==> config.mk <==
export PLATFORM = asap7
export DESIGN_NAME = motor_pwm
export DESIGN_NICKNAME = d
export VERILOG_FILES = /design/src/rtl/motor_pkg.sv /design/src/rtl/pwm_deadtime.sv /design/src/rtl/motor_pwm.sv
export SDC_FILE = /design/constraint.sdc
export NUM_CORES = 1
export LEC_CHECK = 0
export BUFFER_PORTS_ARGS = -buffer_cell BUFx4_ASAP7_75t_R
export CORE_ASPECT_RATIO = 1.25
export CORE_MARGIN = 1.2
export CORE_UTILIZATION = 30
export CORNER = TC
export DETAILED_ROUTE_END_ITERATION = 8
export MAX_ROUTING_LAYER = M5
export PLACE_DENSITY = 0.53
export SYNTH_ARGS = -nofsm -noshare
export SYNTH_HDL_FRONTEND = slang
export SYNTH_SLANG_ARGS = --single-unit
==> constraint.sdc <==
# times in ps, capacitances in fF
create_clock -name c20k -period 400 [get_ports c20k]
set_input_delay 60 -clock c20k [delete_from_list [all_inputs] [get_ports c20k]]
set_output_delay 60 -clock c20k [all_outputs]
set_load 0.5 [all_outputs]
==> src/rtl/motor_pkg.sv <==
// motor_pkg: shared types and constants for the motor PWM bridge driver.
`default_nettype none

package motor_pkg;

    localparam int PWM_PERIOD_MAX       = 4094;
    localparam int PWM_DEADTIME_DEFAULT = 4;

    typedef logic [11:0] duty_t;

    typedef enum logic [1:0] {
        OFF  = 2'd0,
        DEAD = 2'd1,
        HIGH = 2'd2,
        LOW  = 2'd3
    } pwm_state_t;

endpackage

`default_nettype wire

==> src/rtl/pwm_deadtime.sv <==
// pwm_deadtime: half-bridge gate FSM inserting DEADTIME idle cycles between
// high-side and low-side conduction; both gate outputs are registered.
`default_nettype none

module pwm_deadtime
    import motor_pkg::*;
#(
    parameter int DEADTIME = PWM_DEADTIME_DEFAULT
) (
    input  logic c20k,
    input  logic reset_n,
    input  logic raw,
    input  logic Enable,
    output logic PwmHigh,
    output logic PwmLow,
    output logic Active
);

    // Dead counter runs DEADTIME-1 down to 0, giving exactly DEADTIME cycles.
    localparam logic [3:0] DEAD_LOAD = 4'(DEADTIME - 1);

    pwm_state_t state_q;
    logic [3:0] dead_q;
    logic       high_q;
    logic       low_q;

    always_ff @(posedge c20k or negedge reset_n) begin
        if (!reset_n) begin
            state_q <= OFF;
            dead_q  <= '0;
            high_q  <= 1'b0;
            low_q   <= 1'b0;
        end else if (!Enable) begin
            state_q <= OFF;
            dead_q  <= '0;
            high_q  <= 1'b0;
            low_q   <= 1'b0;
        end else begin
            case (state_q)
                OFF: begin
                    state_q <= DEAD;
                    dead_q  <= DEAD_LOAD;
                    high_q  <= 1'b0;
                    low_q   <= 1'b0;
                end
                DEAD: begin
                    if (dead_q == 4'd0) begin
                        state_q <= raw ? HIGH : LOW;
                        high_q  <= raw;
                        low_q   <= ~raw;
                    end else begin
                        dead_q  <= dead_q - 4'd1;
                    end
                end
                HIGH: begin
                    if (!raw) begin
                        state_q <= DEAD;
                        dead_q  <= DEAD_LOAD;
                        high_q  <= 1'b0;
                    end
                end
                LOW: begin
                    if (raw) begin
                        state_q <= DEAD;
                        dead_q  <= DEAD_LOAD;
                        low_q   <= 1'b0;
                    end
                end
                default: begin
                    state_q <= OFF;
                    dead_q  <= '0;
                    high_q  <= 1'b0;
                    low_q   <= 1'b0;
                end
            endcase
        end
    end

    assign PwmHigh = high_q;
    assign PwmLow  = low_q;
    assign Active  = (state_q != OFF);

endmodule

`default_nettype wire

==> src/rtl/motor_pwm.sv <==
// motor_pwm: edge-aligned PWM with shadowed duty and dead-time bridge drive.
// Optional ADC sample trigger centred in the on-time: define PWM_SAMPLE_TRIG_EN.
`default_nettype none

module motor_pwm
    import motor_pkg::*;
#(
    parameter int DEADTIME   = PWM_DEADTIME_DEFAULT,
    parameter int PERIOD_MAX = PWM_PERIOD_MAX
) (
    input  logic        c20k,
    input  logic        reset_n,
    input  logic [11:0] MotorSignal,
    input  logic        Enable,
    output logic        PwmHigh,
    output logic        PwmLow,
    output logic        PeriodStart,
    output logic        SampleStrobe
);

    localparam duty_t CNT_MAX = duty_t'(PERIOD_MAX);

    duty_t count_q;
    duty_t count_d;
    duty_t shadow_q;
    duty_t shadow_d;
    logic  period_start_q;
    logic  period_start_d;
    logic  raw;
    logic  active;

    assign raw = (count_q < shadow_q);

    // The first enabled edge restarts the period and takes the duty directly.
    always_comb begin
        count_d  = count_q;
        shadow_d = shadow_q;
        if (!Enable) begin
            count_d  = '0;
        end else if (!active) begin
            count_d  = '0;
            shadow_d = MotorSignal;
        end else if (count_q == CNT_MAX) begin
            count_d  = '0;
            shadow_d = MotorSignal;
        end else begin
            count_d  = count_q + 12'd1;
        end
    end

    // The FSM is non-OFF after this edge exactly when Enable is high now.
    assign period_start_d = Enable && (count_d == '0);

    always_ff @(posedge c20k or negedge reset_n) begin
        if (!reset_n) begin
            count_q        <= '0;
            shadow_q       <= '0;
            period_start_q <= 1'b0;
        end else begin
            count_q        <= count_d;
            shadow_q       <= shadow_d;
            period_start_q <= period_start_d;
        end
    end

    assign PeriodStart = period_start_q;

    pwm_deadtime #(
        .DEADTIME (DEADTIME)
    ) u_deadtime (
        .c20k    (c20k),
        .reset_n (reset_n),
        .raw     (raw),
        .Enable  (Enable),
        .PwmHigh (PwmHigh),
        .PwmLow  (PwmLow),
        .Active  (active)
    );

`ifdef PWM_SAMPLE_TRIG_EN
    localparam duty_t SAMPLE_MIN = duty_t'(2 * DEADTIME);

    logic sample_q;
    logic sample_d;

    assign sample_d = Enable && (shadow_d >= SAMPLE_MIN) && (count_d == (shadow_d >> 1));

    always_ff @(posedge c20k or negedge reset_n) begin
        if (!reset_n) begin
            sample_q <= 1'b0;
        end else begin
            sample_q <= sample_d;
        end
    end

    assign SampleStrobe = sample_q;
`else
    assign SampleStrobe = 1'b0;
`endif

endmodule

`default_nettype wire

==> asap7_excerpts/config.mk <==
# Excerpt of asap7/config.mk
# A value set with ?= is a default, which the design's own settings replace.
export DONT_USE_CELLS          = *x1p*_ASAP7* *xp*_ASAP7*
export DONT_USE_CELLS          += SDF* ICG*
export PLACE_DENSITY ?= 0.60
export MIN_ROUTING_LAYER       ?= M2
export MIN_CLK_ROUTING_LAYER   ?= M4
export MAX_ROUTING_LAYER       ?= M7
==> asap7_excerpts/tech.lef <==
# Excerpt of asap7/lef/asap7_tech_1x_201209.lef
LAYER M1
  TYPE ROUTING ;
  DIRECTION VERTICAL ;
  PITCH 0.036 ;
  WIDTH 0.018 ;
END M1
LAYER M2
  TYPE ROUTING ;
  DIRECTION HORIZONTAL ;
  WIDTH 0.018 ;
  PITCH 0.045 0.036 ;
END M2
LAYER M3
  TYPE ROUTING ;
  DIRECTION VERTICAL ;
  PITCH 0.036 ;
  WIDTH 0.018 ;
END M3
LAYER M4
  TYPE ROUTING ;
  DIRECTION HORIZONTAL ;
  PITCH 0.048 ;
  WIDTH 0.024 ;
END M4
LAYER M5
  TYPE ROUTING ;
  DIRECTION VERTICAL ;
  PITCH 0.048 ;
  WIDTH 0.024 ;
END M5
LAYER M6
  TYPE ROUTING ;
  DIRECTION HORIZONTAL ;
  PITCH 0.064 ;
  WIDTH 0.032 ;
END M6
LAYER M7
  TYPE ROUTING ;
  DIRECTION VERTICAL ;
  PITCH 0.064 ;
  WIDTH 0.032 ;
  TYPE ROUTING ;
  DIRECTION VERTICAL ;
END M7
# Excerpt of asap7/lef/asap7sc7p5t_28_R_1x_220121a.lef
SITE asap7sc7p5t
  CLASS CORE ;
  SIZE 0.054 BY 0.270 ;
END asap7sc7p5t
==> asap7_excerpts/setRC.tcl <==
# Excerpt of asap7/setRC.tcl
# Resistance in kohm and capacitance in fF, per um of wire. Final timing uses extracted values instead.
set_layer_rc -layer M2 -resistance 4.62311E-02 -capacitance 1.84542E-01
set_layer_rc -layer M3 -resistance 3.63251E-02 -capacitance 1.53955E-01
set_layer_rc -layer M4 -resistance 2.03083E-02 -capacitance 1.89434E-01
set_layer_rc -layer M5 -resistance 1.93005E-02 -capacitance 1.71593E-01
set_layer_rc -layer M6 -resistance 1.18619E-02 -capacitance 1.76146E-01
set_layer_rc -layer M7 -resistance 1.25311E-02 -capacitance 1.47030E-01
set_wire_rc -signal -resistance 3.23151E-02 -capacitance 1.73323E-01
set_wire_rc -clock -resistance 5.13971E-02 -capacitance 1.44549E-01
==> asap7_excerpts/cells.lib <==
/* Excerpt of the cell library that the flow read, with its values unchanged. It holds, for a
   selection of cell families, the type with the most instances after synthesis of run 1. Some cells
   of the worst setup path after layout of run 1 are included. Some of that path's arcs have their
   delay table, with only the index points near the path's slews and loads. The other tables are
   samples, cut to their first index points. All files have the units and conditions of the first.
   Everything else is left out. */
/* asap7/lib/NLDM/asap7sc7p5t_INVBUF_RVT_TT_nldm_220122.lib.gz */
library (asap7sc7p5t_INVBUF_RVT_TT_nldm_211120) {
  delay_model : table_lookup;
  capacitive_load_unit (1,ff);
  leakage_power_unit : "1pW";
  time_unit : "1ps";
  voltage_unit : "1V";
  nom_temperature : 25;
  nom_voltage : 0.7;
  operating_conditions (PVT_0P7V_25C) {
    process : 1;
    temperature : 25;
    voltage : 0.7;
  }
  cell (INVx1_ASAP7_75t_R) {
    area : 0.04374;
    leakage_power () {
      value : 51.1588;
    }
    pin (Y) {
      direction : output;
      function : "!A";
    }
    pin (A) {
      direction : input;
      capacitance : 0.619928;
    }
  }
}
/* asap7/lib/NLDM/asap7sc7p5t_OA_RVT_TT_nldm_211120.lib.gz */
library (asap7sc7p5t_OA_RVT_TT_nldm_211120) {
  lu_table_template (delay_template_7x7_x1) {
    variable_1 : input_net_transition;
    variable_2 : total_output_net_capacitance;
  }
  cell (OA211x2_ASAP7_75t_R) {
    area : 0.11664;
    pin (Y) {
      direction : output;
      function : "(A1 * B * C) + (A2 * B * C)";
      timing () {
        related_pin : "A2";
        timing_sense : positive_unate;
        timing_type : combinational;
        cell_fall (delay_template_7x7_x1) {
          index_1 ("10, 20, 40");
          index_2 ("11.52, 23.04, 46.08");
          values ( \
            "53.945, 73.4635, 111.245", \
            "56.8596, 76.3913, 114.163", \
            "63.1819, 82.8913, 120.75" \
          );
        }
      }
    }
    pin (A1) {
      direction : input;
      capacitance : 0.488092;
    }
    pin (A2) {
      direction : input;
      capacitance : 0.516908;
    }
    pin (B) {
      direction : input;
      capacitance : 0.393812;
    }
    pin (C) {
      direction : input;
      capacitance : 0.404454;
    }
  }
  cell (OA21x2_ASAP7_75t_R) {
    area : 0.10206;
    leakage_power () {
      value : 177.822;
    }
    pin (Y) {
      direction : output;
      function : "(A1 * B) + (A2 * B)";
    }
    pin (A1) {
      direction : input;
      capacitance : 0.554684;
    }
    pin (A2) {
      direction : input;
      capacitance : 0.584891;
    }
    pin (B) {
      direction : input;
      capacitance : 0.572654;
    }
  }
}
/* asap7/lib/NLDM/asap7sc7p5t_SEQ_RVT_TT_nldm_220123.lib */
library (asap7sc7p5t_SEQ_RVT_TT_nldm_220123) {
  lu_table_template (delay_template_7x7) {
    variable_1 : input_net_transition;
    variable_2 : total_output_net_capacitance;
  }
  power_lut_template (passive_power_template_7x1) {
    variable_1 : input_transition_time;
  }
  cell (DFFASRHQNx1_ASAP7_75t_R) {
    area : 0.37908;
    leakage_power () {
      value : 288.555;
    }
    pin (QN) {
      direction : output;
      function : "IQN";
      timing () {
        related_pin : "CLK";
        timing_sense : non_unate;
        timing_type : rising_edge;
        cell_fall (delay_template_7x7) {
          index_1 ("20, 40");
          index_2 ("2.88, 5.76");
          values ( \
            "72.3062, 85.7377", \
            "77.9739, 91.4094" \
          );
        }
      }
    }
    pin (CLK) {
      direction : input;
      capacitance : 0.462899;
      internal_power () {
        when : "(!D * !RESETN * !SETN * !QN)";
        rise_power (passive_power_template_7x1) {
          index_1 ("5, 10");
          values ( \
            "0.267014, 0.264108" \
          );
        }
      }
    }
    pin (D) {
      direction : input;
      capacitance : 0.561679;
    }
    pin (RESETN) {
      direction : input;
      capacitance : 0.73979;
    }
    pin (SETN) {
      direction : input;
      capacitance : 1.07945;
    }
    ff (IQN,IQNN) {
      clear : "!SETN";
      clocked_on : "CLK";
      next_state : "!D";
      preset : "!RESETN";
    }
  }
}
/* asap7/lib/NLDM/asap7sc7p5t_SIMPLE_RVT_TT_nldm_211120.lib.gz */
library (asap7sc7p5t_SIMPLE_RVT_TT_nldm_211120) {
  lu_table_template (delay_template_7x7_x1) {
    variable_1 : input_net_transition;
    variable_2 : total_output_net_capacitance;
  }
  power_lut_template (power_template_7x7_x1) {
    variable_1 : input_transition_time;
    variable_2 : total_output_net_capacitance;
  }
  cell (AND2x2_ASAP7_75t_R) {
    area : 0.08748;
    pin (Y) {
      direction : output;
      function : "(A * B)";
      timing () {
        related_pin : "B";
        timing_sense : positive_unate;
        timing_type : combinational;
        cell_rise (delay_template_7x7_x1) {
          index_1 ("40, 80, 160");
          index_2 ("1.44, 2.88");
          values ( \
            "29.1856, 32.8519", \
            "35.9253, 39.6315", \
            "44.7857, 48.6958" \
          );
        }
      }
    }
    pin (A) {
      direction : input;
      capacitance : 0.483326;
    }
    pin (B) {
      direction : input;
      capacitance : 0.526322;
    }
  }
  cell (AND3x1_ASAP7_75t_R) {
    area : 0.08748;
    leakage_power () {
      value : 100.76;
    }
    pin (Y) {
      direction : output;
      function : "(A * B * C)";
      internal_power () {
        related_pin : "C";
        rise_power (power_template_7x7_x1) {
          index_1 ("5, 10");
          index_2 ("0.72, 1.44");
          values ( \
            "0.0961498, 0.100344", \
            "0.092988, 0.09699" \
          );
        }
      }
    }
    pin (A) {
      direction : input;
      capacitance : 0.589755;
    }
    pin (B) {
      direction : input;
      capacitance : 0.553015;
    }
    pin (C) {
      direction : input;
      capacitance : 0.55229;
    }
  }
  cell (NOR2x2_ASAP7_75t_R) {
    area : 0.1458;
    pin (Y) {
      direction : output;
      function : "(!A * !B)";
      timing () {
        related_pin : "B";
        timing_sense : negative_unate;
        timing_type : combinational;
        cell_rise (delay_template_7x7_x1) {
          index_1 ("20, 40, 80, 160");
          index_2 ("5.76, 11.52");
          values ( \
            "21.7877, 33.1574", \
            "27.949, 39.6375", \
            "36.6688, 52.0416", \
            "47.5992, 68.4126" \
          );
        }
      }
    }
    pin (A) {
      direction : input;
      capacitance : 1.93079;
    }
    pin (B) {
      direction : input;
      capacitance : 2.05083;
    }
  }
  cell (OR3x1_ASAP7_75t_R) {
    area : 0.08748;
    leakage_power () {
      value : 98.7865;
    }
    pin (Y) {
      direction : output;
      function : "(A) + (B) + (C)";
    }
    pin (A) {
      direction : input;
      capacitance : 0.591509;
    }
    pin (B) {
      direction : input;
      capacitance : 0.553062;
    }
    pin (C) {
      direction : input;
      capacitance : 0.553348;
    }
  }
  cell (OR4x1_ASAP7_75t_R) {
    area : 0.10206;
    pin (Y) {
      direction : output;
      function : "(A) + (B) + (C) + (D)";
      timing () {
        related_pin : "D";
        timing_sense : positive_unate;
        timing_type : combinational;
        cell_fall (delay_template_7x7_x1) {
          index_1 ("20, 40");
          index_2 ("0.72, 1.44, 2.88");
          values ( \
            "39.549, 43.6281, 50.2253", \
            "42.9612, 47.0284, 53.5922" \
          );
        }
      }
    }
    pin (A) {
      direction : input;
      capacitance : 0.596175;
    }
    pin (B) {
      direction : input;
      capacitance : 0.551855;
    }
    pin (C) {
      direction : input;
      capacitance : 0.547777;
    }
    pin (D) {
      direction : input;
      capacitance : 0.567232;
    }
  }
}
-- Cells and area after synthesis of run 1, for the excerpt's cell types
- cells by type (library cell ; count ; area of all instances (um^2)):
    DFFASRHQNx1 ; 33 ; 12.510
    INVx1 ; 24 ; 1.050
    AND3x1 ; 19 ; 1.662
    AND2x2 ; 18 ; 1.575
    OR3x1 ; 12 ; 1.050
    OA21x2 ; 9 ; 0.919
    OR4x1 ; 8 ; 0.816
    OA211x2 ; 4 ; 0.467
    NOR2x2 ; 1 ; 0.146
    other types (29) ; 88 ; 10.483
    total ; 216 ; 30.676

-- Worst setup path after layout of run 1, arc by arc
Loads are pin plus wire capacitance. Wire resistance can move a delay away from a plain table lookup.
- kind: flip-flop to flip-flop
- launch clock arrival: 54.3 ps
- arcs (library cell ; timing arc ; transitions ; input wire delay (ps) ; input transition (ps) ; load (fF) ; cell delay (ps)):
    DFFASRHQNx1 ; CLK -> QN ; rise -> fall ; 0.0 ; 20.3 ; 5.08 ; 82.5
    OR5x1 ; C -> Y ; fall -> fall ; 0.3 ; 54.5 ; 1.32 ; 56.1
    OR4x1 ; D -> Y ; fall -> fall ; 0.1 ; 21.0 ; 1.33 ; 43.2
    OA211x2 ; A2 -> Y ; fall -> fall ; 0.1 ; 19.0 ; 12.24 ; 57.1
    NOR2x2 ; B -> Y ; fall -> rise ; 1.0 ; 53.3 ; 11.39 ; 42.7
    AND2x2 ; B -> Y ; rise -> rise ; 1.3 ; 62.6 ; 0.63 ; 30.9
    AO21x1 ; B -> Y ; rise -> rise ; 0.0 ; 10.0 ; 0.65 ; 15.2
- arrival: 384.8 ps
- data required time: 438.0 ps
- path slack: 53.2 ps

==> flow_summary_export.csv, run 1 <==
group,metric,value,unit
detailed_routing,firstDrtPassIters,3,
sta,rsz0062_at_grt,"false",
setup_path,arrival,385,ps
setup_path,r2r_slack,53,ps
sta,final_max_slew_viol_count,0,
setup_path,crit_required,438,ps
power_and_ir_drop,seq_power_share,39.5,%
synthesis,synthSimpleGateAreaFrac,26.9,%
detailed_routing,via_count,2057,
floorplanning,dieArea,157,sq um
sta,skew,3.23,ps
sta,holdWs,16.6,ps
final_layout,synthToLayoutAreaGrowth,18.1,%
sta,max_slew_margin,75.1,%
placed_design,finalWeightedCongestion,0.588,
global_routing,grt_max_degree,34,
final_layout,nets,281,
synthesis,synth_cell_types,38,
cts,cts_root_buf,"BUFx4",
job,maxCapViolations,0,
cts,ctsHoldBuffers,0,
synthesis,synth_cells,216,
placed_design,pre_cts_ws,55.5,ps
power_and_ir_drop,swShare,35.5,%
cts,cts_buffer_depth,2,
global_routing,grt-ovfl-total,0,
power_and_ir_drop,p_int,0.161,mW
final_layout,final_cell_mix,"33 x DFFASRHQNx1, 33 x TIEHIx1, 24 x INVx1",
floorplanning,coreArea,99.2,sq um
power_and_ir_drop,power_frac_comb,35.8,%
floorplanning,num_rows,41,
synthesis,synth_comb_area_leader,"simple AND/OR/NAND/NOR gates",
sta,worst_slew_pin_slew,79.6,ps
cts,htree_num_levels,2,
setup_path,crit_fanout,16,
setup_path,r2r-end,"shadow_q[8]",
cts,insertion_delay,54,ps
final_layout,filler_cell_count,503,
cts,cts_sinks,33,
cts,cts.repair.resized,0,
synthesis,ys_seq_area_share,40.8,%
synthesis,synth-adder-area-share,0.428,%
global_routing,grt_pass1_vias,2012,
placed_design,io_buffers,17,
setup_path,r2r-start,"count_q[5]",
floorplanning,start_util,30.9,%
sta,layout_setup_ws,53.2,ps
sta,fin_setup_tns,0,ps
floorplanning,die_w,11.4,um
setup_path,endpoint_kind,"register",
synthesis,synth_compound_area_share,20.3,%
detailed_routing,drt-initial-drc-count,69,
setup_path,r2r_cells,6,
sta,finalSetupViolCount,0,
synthesis,synth-xor-area-share,4.75,%
setup_path,path_class,"register to register",
detailed_routing,wire_per_inst,1.68,um
setup_path,setup.worst_path.end,"shadow_q[8]",
detailed_routing,vias_per_cell,5.89,
power_and_ir_drop,power_switching,0.0886,mW
floorplanning,ios,19,
synthesis,netlist_area,30.7,sq um
hold_path,hold_path.class,"input port to async pin",
final_layout,final_util,36.5,%
final_layout,drive_gt1_share,32.2,%
cts,cts_setup_buffers,0,
detailed_routing,antenna_left,0,
sta,period_share,86.7,%
power_and_ir_drop,power_leakage,24.9,nW
global_routing,grt_first_pass_wirelength,979,um
cts,cts_tree,"done",
synthesis,avgSynthCellArea,0.142,sq um
synthesis,ys_ff_latch,33,
run_status,status,"completed",
sta,min_period,347,ps
final_layout,diodes,0,
floorplanning,die_h,13.7,um
setup_path,critPathLaunch,"count_q[5]",
cts,cts_buffers,5,
detailed_routing,drc,0,
placed_design,dp_hpwl,438,um
synthesis,yosys_warnings,1,
sta,hold_viol,0,
power_and_ir_drop,peakVddDrop,1.59,mV
sta,fmax,2880,MHz
power_and_ir_drop,clockPowerShare,24.7,%
detailed_routing,wirelength,587,um
setup_path,crit_path_start_kind,"register",
global_routing,grt_usage,6.19,%
power_and_ir_drop,powerDensity,6890,mW/mm^2
cts,clkSlewWorstSetupHoldPaths,21,ps
## critical path, cell delays in order, from the launching register on
cell         delay [ps]
DFFASRHQNx1          82
OR5x1                56
OR4x1                43
OA211x2              57
NOR2x2               43
AND2x2               31
AO21x1               15
## registers in the layout, summed over array words and instances, names as in the netlist
register / cells
u_deadtime.dead_q: 4
u_deadtime.state_q: 2
shadow_q: 12
PeriodStart: 1
u_deadtime.PwmLow: 1
u_deadtime.PwmHigh: 1
count_q: 12
## cells in the mapped netlist (all sizes together)
| library cell | n | share of area (%) |
|---|---|---|
| AOI211 | 2 | 1.1 |
| OR4 | 8 | 2.7 |
| AND2 | 18 | 5.1 |
| TIEHI | 1 | 0.14 |
| XNOR2 | 2 | 1.0 |
| OR3 | 13 | 3.8 |
| TIELO | 1 | 0.14 |
| OA21 | 9 | 3.0 |
| AO221 | 2 | 0.95 |
| AO31 | 1 | 0.76 |
| AO22 | 1 | 0.43 |
| XOR2 | 7 | 3.7 |
| AND4 | 5 | 1.7 |
| AO211 | 2 | 1.5 |
| NAND2 | 9 | 2.6 |
| DFFASRHQN | 33 | 41 |
| AND5 | 2 | 0.76 |
| AND3 | 19 | 5.4 |
| AOI21 | 1 | 0.38 |
| OA211 | 4 | 1.5 |
| OAI22 | 3 | 1.4 |
| BUF | 9 | 3.1 |
| OR5 | 2 | 0.76 |
| MAJ | 1 | 0.43 |
| NOR2 | 10 | 3.0 |
| AO21 | 11 | 3.3 |
| INV | 24 | 3.4 |
| OR2 | 4 | 1.1 |
| OA31 | 2 | 1.4 |
| OA22 | 3 | 1.4 |
| OA221 | 1 | 0.76 |
| OAI21 | 6 | 2.3 |
## routing by layer
| metal | GRT usage [%] | wire (um) | vias up |
|---|---|---|---|
| M1 | - | - | 819 |
| M2 | 10.2 | 236 | 1163 |
| M3 | 10.2 | 310 | 61 |
| M4 | 1.25 | 25 | 14 |
| M5 | 1.30 | 15 | 0 |
| M6 | - | 0 | 0 |
| M7 | - | 0 | - |
## worst min-delay path by stage
| stage | start | cells after the start | end |
|---|---|---|---|
| after floorplan | reset_n | 0 | PeriodStart |
| after global placement | u_deadtime.dead_q[3] | 1 | u_deadtime.dead_q[3] |
| after detailed placement | u_deadtime.dead_q[3] | 1 | u_deadtime.dead_q[3] |
| after CTS | reset_n | 1 | PeriodStart |
| after global routing | reset_n | 1 | u_deadtime.PwmLow |
| final | reset_n | 1 | u_deadtime.dead_q[3] |
## power by group through the flow
stage / clock network (mW) / logic, mW / registers, mW
finish: 0.0616 / 0.0894 / 0.0987
CTS: 0.0633 / 0.0897 / 0.0988
floorplan: 0 / 0.0784 / 0.0989
global route: 0.0667 / 0.0943 / 0.0998
detailed placement: 0 / 0.0894 / 0.101
global placement: 0 / 0.0896 / 0.101
## layout make-up
| type | instances | area [sq um] | area share [%] |
|---|---|---|---|
| well taps | 82 | 2.39 | 6.60 |
| tie cells | 34 | 1.49 | 4.10 |
| repair buffers | 20 | 2.00 | 5.51 |
| inverters | 24 | 1.05 | 2.90 |
| flip-flops and latches | 33 | 12.5 | 34.5 |
| multi-input cells | 148 | 16.1 | 44.3 |
| clock buffers | 8 | 0.729 | 2.01 |
## per-stage QoR
stage / total power, mW / cell area (sq um) / cells
2_1_floorplan: 0.177 / 32.1 / 248
3_3_place_gp: 0.190 / 35.5 / 341
3_5_place_dp: 0.190 / 35.5 / 341
4_1_cts: 0.252 / 36.2 / 349
5_1_grt: 0.261 / 36.2 / 349
6_report: 0.250 / 36.2 / 349
## cell families (layout without fill, tap and decap cells)
kind of cell,count (synthesis),count (layout)
AND/OR/NAND/NOR,90,90
AO/OA/AOI/OAI,48,48
flip-flops,33,33
buffers and inverters,33,52
XOR/XNOR,9,9
other,2,34
adder cells (fa/ha/maj),1,1
(Power assumes the default switching activity.)
==> run 2, diff against run 1 <==
--- a/config.mk
+++ b/config.mk
@@ -12,7 +12,7 @@
 export CORNER = TC
 export DETAILED_ROUTE_END_ITERATION = 8
 export MAX_ROUTING_LAYER = M5
-export PLACE_DENSITY = 0.53
+export PLACE_DENSITY = 0.48
 export SYNTH_ARGS = -nofsm -noshare
 export SYNTH_HDL_FRONTEND = slang
 export SYNTH_SLANG_ARGS = --single-unit
==> run 2 against run 1 <==
Compared with the run above:
- highest routed layer unchanged
- final cell count grew 0.29%
- non-clock buffer count up 1
- clock skew is essentially flat
- via count is 4.0% higher
- largest power group unchanged
- hold slack got worse by 1.4 ps
- maximum frequency down 0.66%
- largest cell class unchanged
==> flow_summary_export.csv, run 2 (synthesized netlist as in run 1, its figures left out) <==
group,metric,value,unit
floorplanning,die_h,13.7,um
sta,fmax,2860,MHz
cts,cts_sinks,33,
floorplanning,dieArea,157,sq um
detailed_routing,wirelength,615,um
final_layout,nets,282,
detailed_routing,wl_m2,245,um
floorplanning,num_rows,41,
run_status,status,"completed",
sta,skew,3.23,ps
hold_path,hold_path.class,"input port to async pin",
sta,holdWs,15.2,ps
final_layout,instances_no_fill,350,
global_routing,grt_first_pass_wirelength,970,um
setup_path,path_class,"register to register",
detailed_routing,antenna_left,0,
cts,cts_setup_buffers,0,
detailed_routing,route.m3.wl,323,um
global_routing,grt_usage,6.17,%
cts,cts_buffer_depth,2,
floorplanning,start_util,30.9,%
sta,min_period,349,ps
power_and_ir_drop,power_leakage,25.5,nW
sta,hold_viol,0,
floorplanning,coreArea,99.2,sq um
setup_path,crit_required,438,ps
job,maxCapViolations,0,
final_layout,synthToLayoutAreaGrowth,19.3,%
detailed_routing,firstDrtPassIters,3,
placed_design,dp_cells,342,
final_layout,top_regs,"count_q: 12 flops, shadow_q: 12 flops, u_deadtime.dead_q: 4 flops",
cts,clkSlewWorstSetupHoldPaths,22,ps
cts,cts_buffers,5,
final_layout,drive_gt1_share,32.5,%
final_layout,final_cell_mix,"33 x DFFASRHQNx1, 33 x TIEHIx1, 24 x INVx1",
setup_path,endpoint_kind,"register",
placed_design,dp_hpwl,446,um
power_and_ir_drop,peakVddDrop,1.68,mV
cts,cts.repair.resized,0,
cts,cts_tree,"done",
setup_path,crit_path_start_kind,"register",
detailed_routing,drt-initial-drc-count,39,
sta,rsz0062_at_grt,"false",
cts,insertion_delay,55,ps
detailed_routing,drc,0,
placed_design,io_buffers,17,
floorplanning,die_w,11.4,um
sta,fin_setup_tns,0,ps
detailed_routing,vias_per_cell,6.11,
setup_path,arrival,387,ps
cts,ctsHoldBuffers,0,
final_layout,diodes,0,
sta,final_max_slew_viol_count,0,
detailed_routing,wire_per_inst,1.76,um
setup_path,crit_fanout,16,
detailed_routing,via_count,2139,
cts,cts_root_buf,"BUFx4",
placed_design,finalWeightedCongestion,0.587,
sta,period_share,87.3,%
power_and_ir_drop,powerDensity,7360,mW/mm^2
sta,finalSetupViolCount,0,
cts,htree_num_levels,2,
global_routing,grt_max_degree,34,
detailed_routing,wl_m4,28,um
global_routing,grt-ovfl-total,0,
global_routing,grt_pass1_vias,2018,
sta,worst_slew_pin_slew,84.7,ps
floorplanning,ios,19,
sta,max_slew_margin,73.5,%
[run 2: worst paths after layout]
path                                 startpoint              endpoint  slack (ps)  depth (start not counted)
min in group c20k               MotorSignal[11]          shadow_q[11]          31                          2
hold reg to reg            u_deadtime.dead_q[3]  u_deadtime.dead_q[3]          57                          1
setup reg to reg                     count_q[5]           shadow_q[5]          51                          6
hold / removal                          reset_n     u_deadtime.PwmLow          15                          1
setup / recovery                     count_q[5]           shadow_q[5]          51                          6
max in group asynchronous               reset_n           shadow_q[5]         358                          1
[run 2: critical path, cell delays in order, from the launching register on]
cell	delay, ps
DFFASRHQNx1	83
OR5x1	55
OR4x1	43
OA211x2	57
NOR2x2	43
AND2x2	31
AO21x2	16
[run 2: cell type report]
class                           instances  area, sq um
Multi-Input combinational cell        148         16.1
Tap cell                               82         2.39
Inverter                               24         1.05
Tie cell                               34         1.49
Timing Repair Buffer                   21         2.08
Clock buffer                            8        0.991
Sequential cell                        33         12.5
Fill cell                             519         62.7
[run 2: power breakdown]
| part | switching (mW) | leakage [nW] | internal (mW) | total [mW] |
|---|---|---|---|---|
| combinational | 0.0439 | 19.0 | 0.0457 | 0.0896 |
| sequential | 0.0135 | 5.22 | 0.0854 | 0.0989 |
| clock | 0.0349 | 1.28 | 0.0459 | 0.0808 |
| total | 0.0923 | 25.5 | 0.177 | 0.269 |
[run 2: routing by layer]
layer / global-route usage (%) / vias to the layer above / part of all wire [%]
M7: - / - / 0
M6: - / 0 / 0
M5: 1.41 / 0 / 2.6
M4: 1.23 / 17 / 4.6
M3: 10.3 / 86 / 53
M2: 9.95 / 1214 / 40
M1: - / 822 / -
[run 2: per-stage QoR]
| step | utilization (%) | area, sq um | total power, mW | worst slack [ps] |
|---|---|---|---|---|
| detailed placement | 35.9 | 35.6 | 0.190 | 55.6 |
| global placement | 35.9 | 35.6 | 0.191 | 59.0 |
| finish | 36.9 | 36.6 | 0.269 | 50.9 |
| global route | 36.9 | 36.6 | 0.279 | 40.4 |
| floorplan | - | 32.1 | 0.177 | 81.3 |
| CTS | 36.9 | 36.6 | 0.271 | 50.0 |
